===== src/rtl/fixed_point_divider_if.sv =====
// rtl/fixed_point_divider_if.sv - start/busy/done handshake and operand/result bundle for fixed_point_divider
interface fixed_point_divider_if #(
  parameter int N = 32
);
  logic         start;
  logic [N-1:0] input_dividend;
  logic [N-1:0] input_divisor;
  logic [N-1:0] output_q;
  logic         busy;
  logic         done;
  logic         overflow;
  logic         div_by_zero;

  modport master (
    output start, input_dividend, input_divisor,
    input  output_q, busy, done, overflow, div_by_zero
  );

  modport slave (
    input  start, input_dividend, input_divisor,
    output output_q, busy, done, overflow, div_by_zero
  );
endinterface


===== src/rtl/fixed_point_divider.sv =====
// rtl/fixed_point_divider.sv - signed Q(N-Q).Q restoring divider, one quotient bit per cycle; FIXED_POINT_DIVIDER_ROUND_EN enables round-half-away-from-zero
module fixed_point_divider #(
  parameter int N = 32,
  parameter int Q = 16
) (
  input logic               clk,
  input logic               rst_n,
  fixed_point_divider_if.slave bus
);

  localparam int W  = N + Q;
  localparam int CW = $clog2(W + 1);
  localparam logic [CW-1:0] CNT_INIT = CW'(W - 1);
  localparam logic [W:0]    ONE      = {{W{1'b0}}, 1'b1};
  localparam logic [W:0]    MAX_NEG  = ONE << (N - 1);
  localparam logic [W:0]    MAX_POS  = MAX_NEG - ONE;
  localparam logic [N-1:0]  SAT_POS  = {1'b0, {(N-1){1'b1}}};
  localparam logic [N-1:0]  SAT_NEG  = {1'b1, {(N-1){1'b0}}};

  typedef enum logic [1:0] {IDLE, COMPUTE, FINISH} state_t;

  state_t         state_q, state_d;
  logic [W-1:0]   num_q, num_d;
  logic [N:0]     rem_q, rem_d;
  logic [W-1:0]   quot_q, quot_d;
  logic [CW-1:0]  cnt_q, cnt_d;
  logic [N-1:0]   mag_b_q, mag_b_d;
  logic           sign_q, sign_d;
  logic           neg_a_q, neg_a_d;
  logic           zero_b_q, zero_b_d;
  logic [N-1:0]   out_q, out_d;
  logic           ovf_q, ovf_d;
  logic           dbz_q, dbz_d;
  logic           done_q, done_d;

  logic [N-1:0]   abs_a, abs_b;
  logic [N+1:0]   rem_shift;
  logic [N:0]     rem_sub;
  logic           rem_ge;
  logic [W:0]     mag_fin;

  // Operand magnitudes; the most negative value maps to 2^(N-1), still fits unsigned
  always_comb begin
    abs_a = bus.input_dividend[N-1] ? -bus.input_dividend : bus.input_dividend;
    abs_b = bus.input_divisor[N-1]  ? -bus.input_divisor  : bus.input_divisor;
  end

  // One restoring step: shift next numerator bit in and trial-subtract the divisor
  always_comb begin
    rem_shift = {rem_q, num_q[W-1]};
    rem_ge    = rem_shift >= {2'b00, mag_b_q};
    rem_sub   = rem_shift[N:0] - {1'b0, mag_b_q};
  end

  // Final quotient magnitude, optionally rounded half away from zero using the last remainder
`ifdef FIXED_POINT_DIVIDER_ROUND_EN
  always_comb begin
    mag_fin = {1'b0, quot_q};
    if (!zero_b_q && ({rem_q, 1'b0} >= {2'b00, mag_b_q})) begin
      mag_fin = {1'b0, quot_q} + ONE;
    end
  end
`else
  always_comb begin
    mag_fin = {1'b0, quot_q};
  end
`endif

  // State and datapath registers; reset aborts any operation in flight
  always_ff @(posedge clk or negedge rst_n) begin
    if (!rst_n) begin
      state_q  <= IDLE;
      num_q    <= '0;
      rem_q    <= '0;
      quot_q   <= '0;
      cnt_q    <= '0;
      mag_b_q  <= '0;
      sign_q   <= 1'b0;
      neg_a_q  <= 1'b0;
      zero_b_q <= 1'b0;
      out_q    <= '0;
      ovf_q    <= 1'b0;
      dbz_q    <= 1'b0;
      done_q   <= 1'b0;
    end else begin
      state_q  <= state_d;
      num_q    <= num_d;
      rem_q    <= rem_d;
      quot_q   <= quot_d;
      cnt_q    <= cnt_d;
      mag_b_q  <= mag_b_d;
      sign_q   <= sign_d;
      neg_a_q  <= neg_a_d;
      zero_b_q <= zero_b_d;
      out_q    <= out_d;
      ovf_q    <= ovf_d;
      dbz_q    <= dbz_d;
      done_q   <= done_d;
    end
  end

  // Next-state: accept in IDLE, iterate N+Q times, then sign/saturate and pulse done
  always_comb begin
    state_d  = state_q;
    num_d    = num_q;
    rem_d    = rem_q;
    quot_d   = quot_q;
    cnt_d    = cnt_q;
    mag_b_d  = mag_b_q;
    sign_d   = sign_q;
    neg_a_d  = neg_a_q;
    zero_b_d = zero_b_q;
    out_d    = out_q;
    ovf_d    = ovf_q;
    dbz_d    = dbz_q;
    done_d   = 1'b0;

    case (state_q)
      IDLE: begin
        if (bus.start) begin
          sign_d   = bus.input_dividend[N-1] ^ bus.input_divisor[N-1];
          neg_a_d  = bus.input_dividend[N-1];
          zero_b_d = (bus.input_divisor == '0);
          mag_b_d  = abs_b;
          num_d    = {abs_a, {Q{1'b0}}};
          rem_d    = '0;
          quot_d   = '0;
          cnt_d    = CNT_INIT;
          state_d  = COMPUTE;
        end
      end

      COMPUTE: begin
        num_d  = {num_q[W-2:0], 1'b0};
        rem_d  = rem_ge ? rem_sub : rem_shift[N:0];
        quot_d = {quot_q[W-2:0], rem_ge};
        if (cnt_q == '0) begin
          state_d = FINISH;
        end else begin
          cnt_d = cnt_q - CW'(1);
        end
      end

      FINISH: begin
        if (zero_b_q) begin
          out_d = neg_a_q ? SAT_NEG : SAT_POS;
          ovf_d = 1'b1;
          dbz_d = 1'b1;
        end else if (mag_fin > (sign_q ? MAX_NEG : MAX_POS)) begin
          out_d = sign_q ? SAT_NEG : SAT_POS;
          ovf_d = 1'b1;
          dbz_d = 1'b0;
        end else begin
          // Negating a zero magnitude yields zero, so -0 cannot appear
          out_d = sign_q ? -mag_fin[N-1:0] : mag_fin[N-1:0];
          ovf_d = 1'b0;
          dbz_d = 1'b0;
        end
        done_d  = 1'b1;
        state_d = IDLE;
      end

      default: state_d = IDLE;
    endcase
  end

  assign bus.output_q    = out_q;
  assign bus.busy        = (state_q != IDLE);
  assign bus.done        = done_q;
  assign bus.overflow    = ovf_q;
  assign bus.div_by_zero = dbz_q;

endmodule

===== src/flat_wrapper.sv =====
// flat-port wrapper written by rule: the top's interface ports become plain ports
module fixed_point_divider_flat 
#(
  parameter int N = 32,
  parameter int Q = 16
)
  (clk, rst_n, bus_start, bus_input_dividend, bus_input_divisor, bus_output_q, bus_busy, bus_done, bus_overflow, bus_div_by_zero);
  fixed_point_divider_if #(.N(N)) bus_i ();
  input logic clk;
  input logic rst_n;
  input wire logic [$bits(bus_i.start)-1:0] bus_start;
  input wire logic [$bits(bus_i.input_dividend)-1:0] bus_input_dividend;
  input wire logic [$bits(bus_i.input_divisor)-1:0] bus_input_divisor;
  output wire logic [$bits(bus_i.output_q)-1:0] bus_output_q;
  output wire logic [$bits(bus_i.busy)-1:0] bus_busy;
  output wire logic [$bits(bus_i.done)-1:0] bus_done;
  output wire logic [$bits(bus_i.overflow)-1:0] bus_overflow;
  output wire logic [$bits(bus_i.div_by_zero)-1:0] bus_div_by_zero;
  assign bus_i.start = bus_start;
  assign bus_i.input_dividend = bus_input_dividend;
  assign bus_i.input_divisor = bus_input_divisor;
  assign bus_output_q = bus_i.output_q;
  assign bus_busy = bus_i.busy;
  assign bus_done = bus_i.done;
  assign bus_overflow = bus_i.overflow;
  assign bus_div_by_zero = bus_i.div_by_zero;
  fixed_point_divider #(.N(N), .Q(Q)) u_core (.clk(clk), .rst_n(rst_n), .bus(bus_i));
endmodule

===== config.mk =====
export PLATFORM = ihp-sg13g2
export DESIGN_NAME = fixed_point_divider_flat
export DESIGN_NICKNAME = d
export VERILOG_FILES = /design/src/rtl/fixed_point_divider_if.sv /design/src/rtl/fixed_point_divider.sv /design/src/flat_wrapper.sv
export SDC_FILE = /design/constraint.sdc
export NUM_CORES = 1
export LEC_CHECK = 0
export ABC_AREA = 1
export BUFFER_PORTS_ARGS = -buffer_cell sg13g2_buf_2
export CAP_MARGIN = 20
export CORE_UTILIZATION = 55
export CTS_BUF_LIST = sg13g2_buf_4 sg13g2_buf_8 sg13g2_buf_16
export DETAILED_ROUTE_END_ITERATION = 7
export HOLD_SLACK_MARGIN = 0.12
export PLACE_DENSITY = 0.76
export SLEW_MARGIN = 20
export SYNTH_ARGS = -nofsm -noshare
export SYNTH_HDL_FRONTEND = slang
export SYNTH_SLANG_ARGS = --single-unit

===== constraint.sdc =====
create_clock -name clk -period 4.2 [get_ports clk]
set_input_delay 0.21 -clock clk [delete_from_list [all_inputs] [get_ports clk]]
set_output_delay 0.21 -clock clk [all_outputs]
set_load 0.005 [all_outputs]

Word-level counts from Yosys, hierarchy flattened:

Index checks and enable logic that the tools add are counted.

* bits in registers: 207
* bits of input ports: 67
* output and inout port bits: 36
* logic and storage cells: 60

* add/subtract/negate cells: 5
* magnitude comparators: 2
* equal/unequal tests: 5
* multiplexer cells: 25
* bitwise logic cells: 1
* reduce and logical (&&, ||, !) cells: 9

Operators by type and width (number)
* 2-to-1 mux 32 bit: 8
* one-hot mux 48 bit (2 select lines): 2
* 2-to-1 mux 48 bit: 2
* negator 32 bit: 3
* 2-to-1 mux 33 bit: 2
* one-hot mux 33 bit (2 select lines): 1
* > comparator 48 x 49 -> 1 bit: 1
* greater-or-equal comparator 34 x 32 -> 1 bit: 1
* subtractor 33 x 32 -> 33 bit: 1
* zero test 32 bit: 1
* 2-to-1 mux 6 bit: 2
* one-hot mux 6 bit (2 select lines): 1
* zero test 6 bit: 1
* AND reduction 2 bit: 3
* subtractor 6 x 1 -> 6 bit, second input constant: 1
* 2-to-1 mux 1 bit: 4
* 2-to-1 mux 2 bit: 2
* != test 2 bit, second input constant: 2
* one-hot mux 2 bit (2 select lines): 1
* nonzero test 2 bit: 2
* AND reduction 3 bit: 1
* == test 2 x 1 -> 1 bit, second input constant: 1
* == test 2 bit, second input constant: 1
* zero test 2 bit: 1
* other kinds (2): 2

Logic depth before layout (Yosys ltp):

* word-level depth: 4
* gate-level depth with buffers: 37
* depth with buffers taken out: 37

Worst setup path after synthesis:

Ideal clock, no wire load.

* path kind: reg2reg
* start point: register u_core.mag_b_q[0]
* end point: register u_core.rem_q[32]
* library setup time: 116 ps
* data arrival time: 2352 ps
* data required time: 4084 ps
* path slack: 1732 ps
* stages on the path, launching flop included: 36
* path buffers: 2
* clock period less this slack: 2468 ps
* path through: dfrbpq_1 > inv_4 > nor2_2 > o21ai_1 > nand2_1 > nand2_2 > nand2_2 > nand3_1 > nand3_1 > nand2_2 > nand2_1 > nand2_2 > nand3_1 > nand2_2 > nand3_1 > nand2_1 > nand3_1 > nand2_2 > nand3_1 > nand2_1 > nand3_1 > nand2_2 > nand3_1 > nand2_2 > nand2_1 > nand2_2 > nand2_2 > nand2_2 > nand3_1 > nand2_2 > buf_8 > nand2_2 > inv_8 > buf_8 > nand2_2 > nand2_2

* cells in the longest elaborated chain, start to end: 3
* elaborated cells on any way between the ends: 4
* classes of those cells: add/sub (1); order compare (1); mux (2)

Ends and longest elaborated chain
* start, declared: RTL line fixed_point_divider.sv:27 `logic [N-1:0] mag_b_q, mag_b_d;`
* start signal, assigned: RTL line fixed_point_divider.sv:91 `mag_b_q <= mag_b_d;`
* subtractor 33 x 32 -> 33 bit or greater-or-equal comparator 34 x 32 -> 1 bit (tied branches): RTL line fixed_point_divider.sv:52, fixed_point_divider.sv:51
* 2-to-1 mux 33 bit (*): RTL line fixed_point_divider.sv:135 `rem_d = rem_ge ? rem_sub : rem_shift[N:0];`
* one-hot mux 33 bit (2 select lines) (*): RTL line fixed_point_divider.sv:118 `case (state_q)`
* end signal, assigned: RTL line fixed_point_divider.sv:88 `rem_q <= rem_d;`
* end, declared: RTL line fixed_point_divider.sv:24 `logic [N:0] rem_q, rem_d;`

Mark *: on every way between the ends. The rest lies on a longest branch, timed or not.
A chain may end at the register's enable or synchronous reset.

Worst setup path after layout:

* start point: register u_core.mag_b_q[0]
* end point: register u_core.rem_q[26]

The elaborated chain is that of the path after synthesis.

==> results.sh <==
export IMPL_nets=1812
export IMPL_max_slew_margin_pct=83.5
export IMPL_wl_per_cell_um=21.3
export IMPL_pwr_share_clk_pct=19.4
export IMPL_cp_arrival_ps=3440
export IMPL_rsz0062_at_grt="no"
export IMPL_cp_start_kind="register"
export IMPL_dp_hpwl_um=28300
export IMPL_synth_seq_cells=191
export IMPL_path_common_cell="nand2_2"
export IMPL_p_comb_share_pct=36.5
export IMPL_power_total_w=0.00870
export IMPL_end_kind="register"
export IMPL_clkSinkCount=191
export IMPL_fp_dieH_um=231
export IMPL_netlist_area_um2=21100
export IMPL_taps=0
export IMPL_ir_worst_vdd_mv=9.40
export IMPL_post_route_period_util_pct=75.9
export IMPL_cts_htree_levels=5
export IMPL_start_util_pct=55.9
export IMPL_whs_ps=145
export IMPL_cts_buffers=49
export IMPL_diodes=0
export IMPL_postCtsSetupRepairBufs=0
export IMPL_dieArea_um2=53200
export IMPL_worst_pin_slew_ps=413
export IMPL_p_seq_share_pct=44.1
export IMPL_ios=103
export IMPL_failed_checks="max-fanout violations"
export IMPL_most_common_layout_cells="nand2_1 (256), inv_1 (205), dfrbpq_1 (191)"
export IMPL_cts_root_buf="buf_8"
export IMPL_worstSetupPathType="register to register"
export IMPL_p_per_area_nw_per_um2=362
export IMPL_leakagePower_nw=998
export IMPL_internal_power_w=0.00589
export IMPL_netlist_instances=1509
export IMPL_postRouteWirelength_um=37100
export IMPL_slowest_delay_ps=260
export IMPL_rows=51
export IMPL_status="finished with violations"
export IMPL_fill_cells=1935
export IMPL_finalHoldViolCount=0
export IMPL_synth_ff_type="dfrbpq_1"
export IMPL_grt_ovfl_total=0
export IMPL_cap_violations=0
export IMPL_hold_class="input port to register"
export IMPL_layout_drive_gt1_share_pct=13.6
export IMPL_cpMaxStageDelayCell="buf_1"
export IMPL_first_pass_iters=4
export IMPL_tns_ps=0
export IMPL_fin_crit_ps=3190
export IMPL_viasPerCell=5.81
export IMPL_die_w_um=231
export IMPL_grt_usage_pct=9.20
export IMPL_avgSynthCellArea_um2=14.0
export IMPL_synth_cell_type_count=34
export IMPL_cp_max_fo=8
export IMPL_portBuffers=102
export IMPL_synth_seq_area_share_pct=44.4
export IMPL_setup_violations=0
export IMPL_slew_violations=0
export IMPL_drtIter0Drc=445
export IMPL_skew_ps=16.9
export IMPL_swShare_pct=32.3
export IMPL_drc=0
export IMPL_drv_fanout=1
export IMPL_grt_pass1_vias=10400
export IMPL_synth_nets=1576
export IMPL_grt_max_degree=17
export IMPL_clk_latency_ps=380
export IMPL_fmax_ghz=0.314
export IMPL_yosysWarnings=1
export IMPL_num_vias=10100
export IMPL_core_area_um2=37700
export IMPL_cts_tree="built"
export IMPL_syn2layout_area_growth_pct=14.2
export IMPL_finalWeightedCongestion=0.508
export IMPL_antenna_found_initial=0
export IMPL_antenna_left=0
export IMPL_cts_buffer_depth=3
export IMPL_final_common_cell="nand2_1"
export IMPL_switching_power_w=0.00281
export IMPL_cts_clk_slew_worst_paths_ps=30
export IMPL_grt_first_pass_wirelength_um=61300
export IMPL_critPathRequiredTime_ps=4450
-- critical path: cells and delay by family (launching register included) --
kind | cells | cell delay (ps)
compound gates | 1 | 140
buf+inv | 4 | 540
flops | 1 | 200
simple gates | 30 | 2190
-- cells in the mapped netlist, types with 10 or more instances --
library cell	instances	area, um^2
nor2_1	133	965
a22oi_1	35	380
nand2_1	256	1860
nand2b_1	23	209
nor2_2	19	207
nor2b_1	19	172
nor3_1	14	127
inv_1	204	1110
a21oi_1	81	735
buf_1	43	312
xor2_1	26	377
xnor2_1	88	1280
buf_8	17	401
o21ai_1	189	1710
nand4_1	10	109
dfrbpq_1	191	9360
nand2_2	42	457
nand3_1	65	590
-- per-layer routing --
| layer | vias to the layer above | share of wire [%] | routed length, um | GRT usage (%) |
|---|---|---|---|---|
| Metal1 | 5435 | - | - | - |
| Metal2 | 4516 | 54 | 20100 | 23.3 |
| Metal3 | 180 | 43 | 16000 | 14.4 |
| Metal4 | 4 | 2.6 | 959 | 0.0488 |
| Metal5 | - | 0.065 | 24 | 0 |
-- what timing repair did --
item / in CTS / in global routing
endpoints found under the hold margin: 36 / 1
resized for setup: 0 / 0
hold buffers: 33 / 1
-- metrics by stage --
stage          util [%]  cell area (um^2)  setup slack (ps)  std cells
2_1_floorplan         -             21100              1730       1509
3_3_place_gp       58.4             22000              1120       1660
3_5_place_dp       58.4             22000              1040       1660
4_1_cts            63.8             24000              1020       1743
5_1_grt            63.9             24100               623       1744
6_report           63.9             24100              1010       1744
-- sequential cells by signal, summed over array words and instances, names as in the netlist --
name                    count
u_core.bus.done             1
u_core.quot_q              48
u_core.state_q              2
u_core.neg_a_q              1
u_core.mag_b_q             32
u_core.sign_q               1
u_core.rem_q               33
u_core.bus.div_by_zero      1
u_core.cnt_q                6
u_core.zero_b_q             1
u_core.num_q               32
u_core.bus.overflow         1
u_core.bus.output_q        32
-- kinds of logic after synthesis --
family                    after synthesis  synth area share [%]
buffers and inverters                 283                  9.80
xor gates and xnor gates              114                  7.85
DFF                                   191                  44.4
and+or+nand+nor                       607                  24.0
AOI/OAI and AO/OA                     314                  14.0
-- worst paths after layout --
check                                            start                end  depth (start not counted)  slack [ps]
worst max-delay path                 u_core.mag_b_q[0]   u_core.rem_q[26]                         35        1010
worst min-delay path            bus_input_dividend[14]   u_core.num_q[30]                          4         140
worst max register to register       u_core.mag_b_q[0]   u_core.rem_q[26]                         35        1010
worst min register to register         u_core.cnt_q[5]  u_core.state_q[1]                          1         250
max in group asynchronous                        rst_n   u_core.num_q[25]                          7        2560
min in group asynchronous                        rst_n  u_core.quot_q[13]                          2         440
-- cell type report --
cell class	instances	area, um^2	area share [%]
Inverter	216	1220	5.07
Timing Repair Buffer	252	2320	9.65
Multi-Input combinational cell	1035	9650	40.1
Clock inverter	1	5.44	0.0226
Sequential cell	191	9360	38.9
Clock buffer	49	1500	6.25
-- power groups by stage --
stage	clock (W)	combinational [W]	sequential, W
2_1_floorplan	0	0.00258	0.00373
3_3_place_gp	0	0.00305	0.00384
3_5_place_dp	0	0.00313	0.00386
4_1_cts	0.00169	0.00318	0.00384
5_1_grt	0.00177	0.00360	0.00390
6_report	0.00168	0.00318	0.00384
Note: power is estimated with default switching activity, not from simulation.
